$ cat src/rtl/pwm_peripheral.sv
// 16-channel PWM peripheral: shared prescaler, 8-bit period counter and duty compare.
// Define PWM_DUTY_SHADOW_EN to double-buffer the duty so it only changes at period wrap.
module pwm_peripheral #(
    parameter int unsigned PRESCALE_DIV = 13
) (
    input  logic        clk,
    input  logic        rst_n,
    input  logic [7:0]  en_reg_out_7_0,
    input  logic [7:0]  en_reg_out_15_8,
    input  logic [7:0]  en_reg_pwm_7_0,
    input  logic [7:0]  en_reg_pwm_15_8,
    input  logic [7:0]  pwm_duty_cycle,
    output logic [15:0] out,
    output logic        period_start
);

    localparam logic [15:0] PRESC_MAX = 16'(PRESCALE_DIV - 1);

    logic [15:0] presc_cnt;
    logic [7:0]  pwm_cnt;
    logic [7:0]  duty_active;
    logic        tick;
    logic        wrap;
    logic        pwm_high;
    logic [15:0] en_out;
    logic [15:0] en_pwm;

    assign tick   = (presc_cnt == PRESC_MAX);
    assign wrap   = tick && (pwm_cnt == 8'hFF);
    assign en_out = {en_reg_out_15_8, en_reg_out_7_0};
    assign en_pwm = {en_reg_pwm_15_8, en_reg_pwm_7_0};

    always_ff @(posedge clk or negedge rst_n) begin
        if (!rst_n) begin
            presc_cnt <= 16'd0;
        end else if (tick) begin
            presc_cnt <= 16'd0;
        end else begin
            presc_cnt <= presc_cnt + 16'd1;
        end
    end

    // pwm_cnt wraps 255 -> 0 by natural 8-bit overflow.
    always_ff @(posedge clk or negedge rst_n) begin
        if (!rst_n) begin
            pwm_cnt      <= 8'd0;
            period_start <= 1'b0;
        end else begin
            period_start <= wrap;
            if (tick) begin
                pwm_cnt <= pwm_cnt + 8'd1;
            end
        end
    end

`ifdef PWM_DUTY_SHADOW_EN
    always_ff @(posedge clk or negedge rst_n) begin
        if (!rst_n) begin
            duty_active <= 8'd0;
        end else if (wrap) begin
            duty_active <= pwm_duty_cycle;
        end
    end
`else
    assign duty_active = pwm_duty_cycle;
`endif

    // 0xFF is forced high so full duty has no one-count low gap at the wrap.
    assign pwm_high = (duty_active == 8'hFF) || (pwm_cnt < duty_active);

    always_ff @(posedge clk or negedge rst_n) begin
        if (!rst_n) begin
            out <= 16'h0000;
        end else begin
            out <= en_out & (~en_pwm | {16{pwm_high}});
        end
    end

endmodule

$ cat config.mk
export PLATFORM = asap7
export DESIGN_NAME = pwm_peripheral
export DESIGN_NICKNAME = d
export VERILOG_FILES = /design/src/rtl/pwm_peripheral.sv
export SDC_FILE = /design/constraint.sdc
export NUM_CORES = 1
export LEC_CHECK = 0
export BUFFER_PORTS_ARGS = -buffer_cell BUFx2_ASAP7_75t_R
export CORE_MARGIN = 1.2
export CORE_UTILIZATION = 54
export CORNER = WC
export DETAILED_ROUTE_END_ITERATION = 16
export PLACE_DENSITY = 0.81
export SKIP_LAST_GASP = 1
export SYNTH_ARGS = -nofsm -noshare
export SYNTH_HDL_FRONTEND = slang
export SYNTH_SLANG_ARGS = --single-unit
$ cat constraint.sdc
# times in ps, capacitances in fF
create_clock -name clk -period 515 [get_ports clk]
set_clock_uncertainty 20 [all_clocks]
set_input_delay 128.75 -clock clk [delete_from_list [all_inputs] [get_ports clk]]
set_output_delay 128.75 -clock clk [all_outputs]
set_load 2 [all_outputs]
# After elaboration in Yosys (flattened, before gate mapping)
# Cells that the tools add are included.
[totals]
in_bits = 42
wordCells = 16
register_bits = 41
out_inout_bits = 17
[classes]
n_reduce_logical = 2
bitwise = 3
add_sub_neg = 2
eq_ne = 3
mux = 1
n_lt_le_gt_ge = 1
[ops]
columns = ["op", "n"]
rows = [
  ["$add 16x1->16 const B", 1],
  ["$and 16x16->16", 1],
  ["$eq 16x4->1 const B", 1],
  ["$eq 8x8->1 const B", 2],
  ["$mux 16", 1],
  ["$not 16->16", 1],
  ["$or 16x16->16", 1],
  ["$add 8x1->8 const B", 1],
  ["$lt 8x8->1", 1],
  ["$logic_and 1x1->1", 1],
  ["$logic_or 1x1->1", 1],
]

# Longest topological paths before layout
# Gate-level depths: netlist of run 1.
[depth]
ltp_word = 4
mapped_depth = 6
depth_no_buf = 4

# Worst setup path after synthesis of run 1
# No wires, ideal clock.
[synth_timing]
kind = "register to register"
startpoint = "register presc_cnt[0]"
endpoint = "register presc_cnt[15]"
n_path_buf = 0
t_required_ps = 460.8
setup_slack_ps = 32.7
t_arrival_ps = 428.1
synth_period_minus_slack_ps = 482.3
stages_incl_launch_ff = 5
setup_time_ps = 34.2
path_cell_list = "DFFASRHQNx1 OR5x1 OR5x1 OR4x1 XOR2x2"
[synth_between]
elab_chain_cells = 2
elab_cells_between_ends = 3
classes_between = "add/sub (1); eq/ne (1); mux (1)"
[synth_lines]
columns = ["item", "line", "rtl"]
rows = [
  ["from (decl)", "19", "logic [15:0] presc_cnt;"],
  ["from (signal assigned)", "39", "presc_cnt <= presc_cnt + 16'd1;"],
  ["$add 16x1->16 or $eq 16x4->1 (tied branches)", "39, 28", ""],
  ["$mux 16 *", "36", "end else if (tick) begin"],
]
# Every way passes the cells marked *; elsewhere a longest branch is shown, timed or not.
# A chain may end at the register's enable or synchronous reset.

# Worst setup path after layout of run 1
[layout_timing]
startpoint = "register presc_cnt[3]"
endpoint = "register presc_cnt[15]"
# Same word-level chain as after synthesis.

==> results of run 1 <==
state kept, by name (all words and copies together) (netlist names):
name          cells
presc_cnt        16
pwm_cnt           8
out              16
period_start      1
critical path: stages, from the launching register on:
cell and delay, ps:
DFFASRHQNx1_ASAP7_75t_R 125, OR5x1_ASAP7_75t_R 79, OR5x1_ASAP7_75t_R 98, OR4x1_ASAP7_75t_R 68, XOR2x2_ASAP7_75t_R 51
area by class of cell:
class                      count  area, um2
multi-input combinational    133      14.57
fill                         308      15.15
tie                           41      1.793
clock inverter                 2     0.1458
tap                           54      1.575
sequential                    41      15.54
timing repair buffer          64      4.680
clock buffer                   6     0.5686
inverter                      34      1.487
cell usage in the layout (no fill, tap or decap), drive strengths merged:
cell / instances
OR4: 8
NOR3: 2
AND2: 8
OR3: 6
OA22: 2
NAND3: 1
AND3: 20
OAI21: 4
TIEHI: 41
OR2: 5
INV: 36
AO21: 17
NAND2: 3
DFFASRHQN: 41
OA211: 1
AND5: 1
MAJ: 1
BUF: 70
AND4: 5
OA21: 16
XNOR2: 6
AO211: 1
OR5: 7
NOR2: 3
XOR2: 16
path summary, 6_finish.rpt:
| path | endpoint | slack, ps | cells past startpoint |
|---|---|---|---|
| worst max-delay path | presc_cnt[15] | 46 | 4 |
| worst min-delay path | presc_cnt[6] | 48 | 1 |
| worst max register to register | presc_cnt[15] | 46 | 4 |
| worst min register to register | period_start | 82 | 1 |
| max in group asynchronous | pwm_cnt[4] | 297 | 2 |
| min in group clk | out[7] | 64 | 3 |
cell families after synthesis:
family	count (synthesis)	share of synthesized area
other	1	0.001364
DFF	41	0.4845
xor gates and xnor gates	22	0.1100
and+or+nand+nor	69	0.2082
AOI/OAI and AO/OA	41	0.1318
adders and majority gates	1	0.004091
buffers and inverters	40	0.06000
metal layers:
metal | wire length [um] | vias to the layer above | GRT usage
M7 | 0 | - | 0
M6 | 0 | 0 | 0
M5 | 46 | 0 | 0.03851
M4 | 54 | 39 | 0.02097
M3 | 267 | 157 | 0.1372
M2 | 196 | 1209 | 0.1425
M1 | - | 897 | -
cells in the mapped netlist (all sizes together), types with 5 or more instances:
library cell / number
BUF: 6
XNOR2: 6
OR4: 8
INV: 34
OA21: 16
OR2: 5
DFFASRHQN: 41
OR5: 7
AND2: 8
AND4: 5
AO21: 17
AND3: 20
OR3: 6
XOR2: 16
power groups by stage:
stage,Combinational [mW],Clock [mW],Sequential (mW)
6_report,0.0195,0.0400,0.0531
5_1_grt,0.0207,0.0421,0.0532
4_1_cts,0.0196,0.0399,0.0531
3_5_place_dp,0.0195,0,0.0548
3_3_place_gp,0.0193,0,0.0547
2_1_floorplan,0.0104,0,0.0547
through the flow:
stage          std cells    util  hold WS, ps  power, mW
2_1_floorplan        255       -        78.22    0.06507
3_3_place_gp         367  0.7142        82.94    0.07404
3_5_place_dp         367  0.7142        84.65    0.07428
4_1_cts              375  0.7271        49.27     0.1125
5_1_grt              375  0.7271        48.30     0.1160
6_report             375  0.7271        47.71     0.1126
==> metrics.md, run 1 <==
| Metric | Value |
|---|---|
| Result of the run | finished clean |
| Post-detail-place hpwl | between 400 and 500 um |
| Drt initial violations | 32 |
| Setup TNS | 0 ps |
| Total placed instance area | ~40 um2 |
| Max-cap violations | 0 |
| Critical Path Start | presc_cnt[3] |
| Core region area | roughly 56 um2 |
| Fraction of final layout cells sized beyond drive strength 1 | 0.3988 |
| Internal cell power | ~0.08 mW |
| Antenna Nets Post-Route | 0 |
| Most area-hungry cell type in the Yosys netlist | DFFASRHQNx1_ASAP7_75t_R |
| Slew at the pin with the worst max-slew slack | 184.6 ps |
| Proportion of power drawn by combinational gates | 0.173 |
| Fraction of the yosys area taken by sequential cells | 0.4845 |
| Portion of synthesized cell area occupied by the leading cell type | 0.4845 |
| Synthesized area per cell | 0.1492 um2 |
| Maximum number of pins on one net before global-route repair | 29 |
| Via count of the first global-routing pass | around 2,200 |
| Number of vias per cell after detailed routing | 6.139 |
| Initial core utilization | 0.5779 |
| Part of the power in the clock network | 0.355 |
| Row cnt | 27 |
| Worst EP required | approximately 550 ps |
| DIE WIDTH | ~10 um |
| Die outline area | 102.2 um2 |
| Path type of the worst setup path | register to register |
| Share of power burned in registers | 0.471 |
| Cts repair resizes | 0 |
| Relative max-transition margin | 0.4231 |
| Final critical-path required period | between 400 and 500 ps |
| Hold violation count in the final report | 0 |
| Setup violators final | 0 |
| Maximum vdd ir drop | 0.0008705 V |
| Classification of the worst-slack hold path | primary input to async pin |
| Overall overflow remaining after global route | 0 |
| Leakage | about 410 nW |
| GRT Total Usage | 0.06898 |
| Buffer cell driving the clock tree root | BUFx2_ASAP7_75t_R |
| Areal power density over the cells | between 2000 and 3000 mW/mm2 |
| Insertion delay of the later-clocked pin in the worst-skew pair | 82 ps |
| Final routed wirelength across all metal layers | about 570 um |
| Area contributors post-synth | DFFASRHQNx1_ASAP7_75t_R, XOR2x2_ASAP7_75t_R, AND3x1_ASAP7_75t_R |
| Non-Filler Cell Area, Final | approximately 40 um2 |
| Port Buf Inserts | 58 |
| Number of clock sinks seen by CTS | 41 |
| TritonCTS clock tree | done |
| Nature of the critical path endpoint | register |
| Maximum clock insertion buffer count | 2 |
| Global-route wire length before repair | between 900 and 1000 um |
| Net count reported at finish | between 300 and 400 |
| Fraction of registers with async set/reset | 1.000 |
| Syn. warnings | 1 |
| Routed length per instance | roughly 1.5 um |
| Pre-CTS WS | approximately 56 ps |
| Cell count after synthesis | around 220 |
| DR pass1 iterations | 3 |
| Switch Pwr | around 0.034 mW |
| Slack of the critical path | 46.11 ps |
| Post-detailed-route DRC marker count | 0 |
| Switching part of the total power | 0.3048 |
| Count of hold-fix buffers inserted at cts | 0 |
| Max-slew violation total from the final report | 0 |
| Number of synthesized register bits | a little over 40 |
| Most used flip-flop cell after synthesis | DFFASRHQNx1_ASAP7_75t_R |
| Worst flop-to-flop path startpoint | presc_cnt[3] |
| Count of unique library cells instantiated by Yosys | 25 |
| Area of the mapped netlist | 32.08 um2 |
| Top fanout value on the critical path | 5 |
| Die height | between 10 and 15 um |
| CTS clock-pin slew for the worst setup and hold paths | 63 ps |
| Weighted congestion reported at the end of routability-driven placement | 0.5520 |
| I/O Pins | slightly below 60 |
| Buffers inserted during post-CTS setup optimization | 0 |
| Vias after detailed routing | ~2,300 |
| RSZ-0062 raised after global routing | no |
| H-tree depth reported by CTS | 2 |
| Peak clock frequency supported by timing | between 2 and 2.5 GHz |
| Number of inserted diodes | 0 |
| Startpoint types | register |
| Period utilization | 0.9105 |
| Number of buffers created by CTS | 5 |
| Signal arrival time at the worst endpoint | roughly 500 ps |
| Syn-to-layout area delta | 25.82% |
No activity file was read; power rests on OpenSTA's default activity.
==> run 2, diff against run 1 <==
- ABC_AREA: unset -> 1
- CORE_UTILIZATION: 54 -> 55
==> metrics.md, run 2 <==
| Metric | Value |
|---|---|
| Result of the run | finished clean |
| RSZ-0062 raised after global routing | no |
| Number of inserted diodes | 0 (unchanged) |
| Peak clock frequency supported by timing | 2.150 GHz (+0.82%) |
| Maximum clock insertion buffer count | 2 (unchanged) |
| Nature of the critical path endpoint | register |
| GRT Total Usage | 0.07053 (+0.001546) |
| Post-detailed-route DRC marker count | 0 (unchanged) |
| Most used flip-flop cell after synthesis | DFFASRHQNx1_ASAP7_75t_R |
| Maximum number of pins on one net before global-route repair | 23 (-21%) |
| Leakage | 413.9 nW (+1.4%) |
| Core region area | 59.60 um2 (+7.4%) |
| Die height | 10.38 um (+2.7%) |
| Most frequent cells after synthesis | INVx1_ASAP7_75t_R, DFFASRHQNx1_ASAP7_75t_R, NOR2x1_ASAP7_75t_R |
| Area of the mapped netlist | 34.99 um2 (+9.1%) |
| I/O Pins | 59 (unchanged) |
| Classification of the worst-slack hold path | primary input to register |
| Maximum vdd ir drop | 0.0007755 V (-11%) |
| Slew at the pin with the worst max-slew slack | 252.2 ps (+67.61 ps) |
| Cts repair resizes | 0 (unchanged) |
| M3 routed wirelength | 279 um (+4.5%) |
| Top fanout value on the critical path | 16 (+11) |
| H-tree depth reported by CTS | 2 (unchanged) |
| Most used cells in the layout excluding fill and tap cells | BUFx2_ASAP7_75t_R, INVx1_ASAP7_75t_R, DFFASRHQNx1_ASAP7_75t_R, TIEHIx1_ASAP7_75t_R, NOR2x1_ASAP7_75t_R |
| Insertion delay of the later-clocked pin in the worst-skew pair | 80 ps (-2 ps) |
| Hold violation count in the final report | 0 (unchanged) |
| Biggest cell delay along the critical path | 158 ps (+33 ps) |
| Top Family by Delay on Critical Path | compound AO/OA/AOI/OAI gates |
| Syn. warnings | 1 (unchanged) |
| Antenna Nets Post-Route | 0 (unchanged) |
| Drt initial violations | 42 (+31%) |
| DR pass1 iterations | 4 (+1) |
| Most frequent standard cell in the layout excluding fill and tap cells | BUFx2_ASAP7_75t_R |
| Number of vias per cell after detailed routing | 5.547 (-9.6%) |
| Signal arrival time at the worst endpoint | 516 ps (+13 ps) |
| Cell breakdown of the critical path | INVx5 -> AOI22x1 -> NAND2x1 -> NOR2x1 -> NAND2x1 -> AOI21x1 -> AOI21x1 |
| Routed length per instance | 1.392 um (-7.6%) |
| Buffer cell driving the clock tree root | BUFx2_ASAP7_75t_R |
| Max-slew violation total from the final report | 0 (unchanged) |
| Final routed wirelength across all metal layers | 575 um (+1.8%) |
| Fraction of final layout cells sized beyond drive strength 1 | 0.2633 (-0.1354) |
| Port Buf Inserts | 58 (unchanged) |
| Cell count after synthesis | 257 (+20%) |
| Number of clock sinks seen by CTS | 41 (unchanged) |
| Count of hold-fix buffers inserted at cts | 0 (unchanged) |
| Portion of synthesized cell area occupied by the leading cell type | 0.4442 (-0.04038) |
| Syn-to-layout area delta | 21.83% |
| Startpoint types | register |
| Post-detail-place hpwl | 480.2 um (+6.7%) |
| Synthesized area per cell | 0.1362 um2 (-8.7%) |
| Via count of the first global-routing pass | 2,233 (+2.2%) |
| Number of synthesized register bits | 41 (unchanged) |
| Setup TNS | 0 ps (unchanged) |
| Most instantiated library cell after synthesis | INVx1_ASAP7_75t_R |
| Net count reported at finish | 399 (+10%) |
| Global-route wire length before repair | 983 um (+6.8%) |
| Regs by FF count | out: 16 flops, presc_cnt: 16 flops, pwm_cnt: 8 flops |
| Vias after detailed routing | 2,291 (-0.48%) |
| Fraction of registers with async set/reset | 1.000 (unchanged) |
| Initial core utilization | 0.5871 (+0.009201) |
| Worst path bufs/invs | 1 (+1) |
| TritonCTS clock tree | done |
| Path type of the worst setup path | register to register |
| Max-cap violations | 0 (unchanged) |
| DIE WIDTH | 10.38 um (+2.7%) |
| Count of unique library cells instantiated by Yosys | 25 (unchanged) |
| Area contributors post-synth | DFFASRHQNx1_ASAP7_75t_R, NOR2x1_ASAP7_75t_R, AOI21x1_ASAP7_75t_R |
| Slowest cell on the critical path | DFFASRHQNx1_ASAP7_75t_R |
| Areal power density over the cells | 2449 mW/mm2 (-12%) |
| Most area-hungry cell type in the Yosys netlist | DFFASRHQNx1_ASAP7_75t_R |
| Final critical-path required period | 465.1 ps (-3.805 ps) |
| CTS clock-pin slew for the worst setup and hold paths | 59 ps (-5 ps) |
| Period utilization | 0.9031 (-0.007389) |
| M4 routed WL | 42 um (-22%) |
| Fraction of the yosys area taken by sequential cells | 0.4442 (-0.04038) |
| Final core occ | 0.7153 (-0.01182) |
| Row cnt | 28 (+3.7%) |
| Die outline area | 107.7 um2 (+5.4%) |
| Relative max-transition margin | 0.2118 (-0.2113) |
| FF-to-FF setup slack | 50 ps (+4 ps) |
| WL M2 | 192 um (-2.0%) |
| Number of buffers created by CTS | 5 (unchanged) |
| Overall overflow remaining after global route | 0 (unchanged) |
| Worst EP required | 565 ps (+17 ps) |
| Setup violators final | 0 (unchanged) |
| Buffers inserted during post-CTS setup optimization | 0 (unchanged) |
| Weighted congestion reported at the end of routability-driven placement | 0.5208 (-5.7%) |
## run 2: cell families (layout without fill, tap and decap cells)
family                     Yosys count  after routing  synth area share
other                                1             41          0.001250
and+or+nand+nor                     97             97            0.2729
xor gates and xnor gates            14             14           0.06417
buffers and inverters               69            129            0.1008
adders and majority gates            1              1          0.003750
AOI/OAI and AO/OA                   34             34            0.1129
DFF                                 41             41            0.4442
## run 2: metrics by stage
stage          power [mW]  setup WS, ps  area (um2)  std cells  hold slack, ps
5_1_grt            0.1087         27.03       42.63        413           16.83
6_report           0.1044         49.92       42.63        413           25.98
3_5_place_dp      0.06840         42.26       41.99        406           86.40
2_1_floorplan     0.05970         114.5       36.74        297           77.58
3_3_place_gp      0.06818         46.67       41.99        406           84.95
4_1_cts            0.1052         47.75       42.63        413           25.52
## run 2: final timing paths
kind / start / end / depth (start not counted)
min in group asynchronous: rst_n / out[0] / 1
max in group asynchronous: rst_n / presc_cnt[5] / 2
max reg2reg: pwm_cnt[5] / out[8] / 7
min: en_reg_pwm_7_0[7] / out[7] / 2
min reg2reg: pwm_cnt[2] / pwm_cnt[2] / 1
max: pwm_cnt[5] / out[8] / 7
## run 2: worst reg2reg max path: stages (launching register included)
cell                     delay (ps)
DFFASRHQNx1_ASAP7_75t_R         158
INVx5_ASAP7_75t_R                27
AOI22x1_ASAP7_75t_R              34
NAND2x1_ASAP7_75t_R              21
NOR2x1_ASAP7_75t_R               21
NAND2x1_ASAP7_75t_R              17
AOI21x1_ASAP7_75t_R             117
AOI21x1_ASAP7_75t_R              43
## run 2: power breakdown
part           total, mW  internal (mW)  switching, mW
registers         0.0510         0.0505       0.000425
logic             0.0157        0.00649        0.00891
clock network     0.0377         0.0148         0.0228
total              0.104         0.0718         0.0322
## run 2: metal layers
| metal | global-route usage | share of wire | vias up |
|---|---|---|---|
| M1 | - | - | 931 |
| M2 | 0.1352 | 0.33 | 1203 |
| M3 | 0.1408 | 0.49 | 109 |
| M4 | 0.02440 | 0.073 | 48 |
| M5 | 0.04634 | 0.11 | 0 |
| M6 | 0 | 0 | 0 |
| M7 | 0 | 0 | - |
## run 2: layout make-up
type	count	area, um2
fill	350	16.97
tap	56	1.633
tie	41	1.793
timing repair buffer	59	4.316
sequential	41	15.54
multi-input combinational	146	15.88
clock buffer	6	0.5686
inverter	63	2.829
clock inverter	1	0.07290
==> run 3, diff against run 2 <==
- CELL_PAD_IN_SITES_DETAIL_PLACEMENT: unset -> 0
- CELL_PAD_IN_SITES_GLOBAL_PLACEMENT: unset -> 2
- CORE_UTILIZATION: 55 -> 38
- PLACE_DENSITY: 0.81 -> unset
- PLACE_DENSITY_LB_ADDON: unset -> 0.1
- clock period: 515 -> 588 ps (I/O delays scaled with it)
==> metrics.md, run 3 (same netlist as run 2, synthesis figures left out) <==
| Metric | Value |
|---|---|
| Max-slew violation total from the final report | 0 (unchanged) |
| Share of power burned in registers | 0.457 (-0.032) |
| Routed length per instance | 1.404 um (+0.83%) |
| Insertion delay of the later-clocked pin in the worst-skew pair | 81 ps (about the same) |
| Die height | 12.00 um (+16%) |
| Maximum clock insertion buffer count | 2 (unchanged) |
| Pre-CTS WS | 92.36 ps (+50.11 ps) |
| Relative max-transition margin | 0.1838 (-0.02796) |
| Signal arrival time at the worst endpoint | 522 ps (+6 ps) |
| Period utilization | 0.7956 (-0.1075) |
| Startpoint types | register |
| RSZ-0062 raised after global routing | no |
| Die outline area | 143.9 um2 (+34%) |
| CTS clock-pin slew for the worst setup and hold paths | 60 ps (+2 ps) |
| Global-route wire length before repair | 1016 um (+3.4%) |
| Switching part of the total power | 0.3028 (-0.005255) |
| Via count of the first global-routing pass | 2,256 (+1.0%) |
| Initial core utilization | 0.4011 (-0.1860) |
| Classification of the worst-slack hold path | primary input to register |
| Maximum vdd ir drop | 0.0008754 V (+13%) |
| Switch Pwr | 0.02960 mW (-7.9%) |
| Internal cell power | 0.06775 mW (-5.7%) |
| Hold path cells | 2 (unchanged) |
| Max-cap violations | 0 (unchanged) |
| GRT Total Usage | 0.05291 (-0.01762) |
| Weighted congestion reported at the end of routability-driven placement | 0.5098 (-2.1%) |
| WL M2 | 221 um (+15%) |
| Non-Filler Cell Area, Final | 43.19 um2 (+1.3%) |
| Final routed wirelength across all metal layers | 598 um (+4.0%) |
| Final critical-path required period | 467.8 ps (+2.728 ps) |
| Setup TNS | 0 ps (unchanged) |
| Proportion of power drawn by combinational gates | 0.141 (-0.010) |
| Result of the run | finished clean |
| Number of vias per cell after detailed routing | 5.317 (-4.2%) |
| Nature of the critical path endpoint | register |
| Peak clock frequency supported by timing | 2.138 GHz (-0.58%) |
| Port Buf Inserts | 58 (unchanged) |
| Antenna Nets Post-Route | 0 (unchanged) |
| Top fanout value on the critical path | 16 (unchanged) |
| Most frequent standard cell in the layout excluding fill and tap cells | BUFx2_ASAP7_75t_R |
| Fraction of final layout cells sized beyond drive strength 1 | 0.2654 (+0.002058) |
| Post-detail-place hpwl | 487.9 um (+1.6%) |
| Worst EP required | 642 ps (+76 ps) |
| Buffers inserted during post-CTS setup optimization | 0 (unchanged) |
| Path type of the worst setup path | register to register |
| M4 routed WL | 34 um (-19%) |
| I/O Pins | 59 (unchanged) |
| Drt initial violations | 63 (+50%) |
| Hold Path End | out[10] |
| Regs by FF count | out: 16 flops, presc_cnt: 16 flops, pwm_cnt: 8 flops |
| Number of clock sinks seen by CTS | 41 (unchanged) |
| Number of inserted diodes | 0 (unchanged) |
| Buffer cell driving the clock tree root | BUFx2_ASAP7_75t_R |
| Part of the power in the clock network | 0.403 (+0.042) |
| Areal power density over the cells | 2264 mW/mm2 (-7.5%) |
| Reg2Reg Capture Point | out[6] |
| Slew at the pin with the worst max-slew slack | 261.2 ps (+8.947 ps) |
| Total placed instance area | 42.34 um2 (+0.83%) |
| Core region area | 87.25 um2 (+46%) |
| TritonCTS clock tree | done |
| Worst flop-to-flop path startpoint | pwm_cnt[5] |
| Count of hold-fix buffers inserted at cts | 0 (unchanged) |
| H-tree depth reported by CTS | 2 (unchanged) |
| Most used cells in the layout excluding fill and tap cells | BUFx2_ASAP7_75t_R, INVx1_ASAP7_75t_R, DFFASRHQNx1_ASAP7_75t_R, TIEHIx1_ASAP7_75t_R, NOR2x1_ASAP7_75t_R |
| Setup violators final | 0 (unchanged) |
| Cts repair resizes | 0 (unchanged) |
| Post-detailed-route DRC marker count | 0 (unchanged) |
| Maximum number of pins on one net before global-route repair | 23 (unchanged) |
| Vias after detailed routing | 2,265 (-1.1%) |
| Hold violation count in the final report | 0 (unchanged) |
| DR pass1 iterations | 2 (-2) |
| Syn-to-layout area delta | 23.42% |
| FF-to-FF setup slack | 120 ps (+70 ps) |
| DIE WIDTH | 12.00 um (+16%) |
| M3 routed wirelength | 282 um (+1.1%) |
| Net count reported at finish | 399 (unchanged) |
| Overall overflow remaining after global route | 0 (unchanged) |
| Slack of the critical path | 120.2 ps (+70.27 ps) |
| Worst Reg-to-Reg Cells | 7 (unchanged) |
| Row cnt | 34 (+21%) |
| Number of buffers created by CTS | 5 (unchanged) |
| Worst Min Path Start | en_reg_pwm_15_8[2] |
| Leakage | 417.9 nW (+0.97%) |
run 3: how the worst max path moves through the flow:
stage                            startpoint      end  slack [ps]  cells after the start
final                            pwm_cnt[5]   out[6]         120                      7
after global routing             pwm_cnt[5]   out[0]          91                      7
after CTS                        pwm_cnt[5]   out[0]         114                      7
after detailed placement  pwm_duty_cycle[3]   out[6]          92                      7
after global placement    pwm_duty_cycle[3]   out[7]          93                      7
after floorplan           pwm_duty_cycle[5]  out[10]         169                      8
run 3: layer usage:
metal | global-route usage | share of wire
M3 | 0.1054 | 0.47
M6 | 0 | 0
M2 | 0.1057 | 0.37
M5 | 0.03287 | 0.099
M4 | 0.01541 | 0.057
M7 | 0 | 0
run 3: final cells by class:
class	count	area, um2
flip-flops and latches	41	15.54
clock buffers	7	0.7436
repair buffers	59	4.316
tie cells	41	1.793
inverters	63	2.829
well taps	68	1.983
multi-input cells	146	15.88
fillers	515	44.06
clock inverters	1	0.1021
run 3: metrics by stage:
step	power, mW	std cells	util	hold WS [ps]
final	0.09778	426	0.4950	44.02
after global routing	0.1019	426	0.4950	37.42
after CTS	0.09899	426	0.4950	40.84
after detailed placement	0.05997	418	0.4853	83.52
after global placement	0.05986	418	0.4853	84.14
after floorplan	0.05233	297	-	77.58
run 3: worst max-delay path, cell delays in order (launching register included):
cell and delay (ps):
DFFASRHQNx1_ASAP7_75t_R 160, INVx5_ASAP7_75t_R 26, AOI22x1_ASAP7_75t_R 33, NAND2x1_ASAP7_75t_R 21
NOR2x1_ASAP7_75t_R 21, NAND2x1_ASAP7_75t_R 17, AOI21x1_ASAP7_75t_R 118, AOI21x1_ASAP7_75t_R 38
run 3: power groups by stage:
stage	Combinational, mW	Sequential (mW)	Clock (mW)
2_1_floorplan	0.00625	0.0461	0
3_3_place_gp	0.0138	0.0461	0
3_5_place_dp	0.0139	0.0461	0
4_1_cts	0.0139	0.0447	0.0404
5_1_grt	0.0147	0.0448	0.0425
6_report	0.0137	0.0447	0.0394
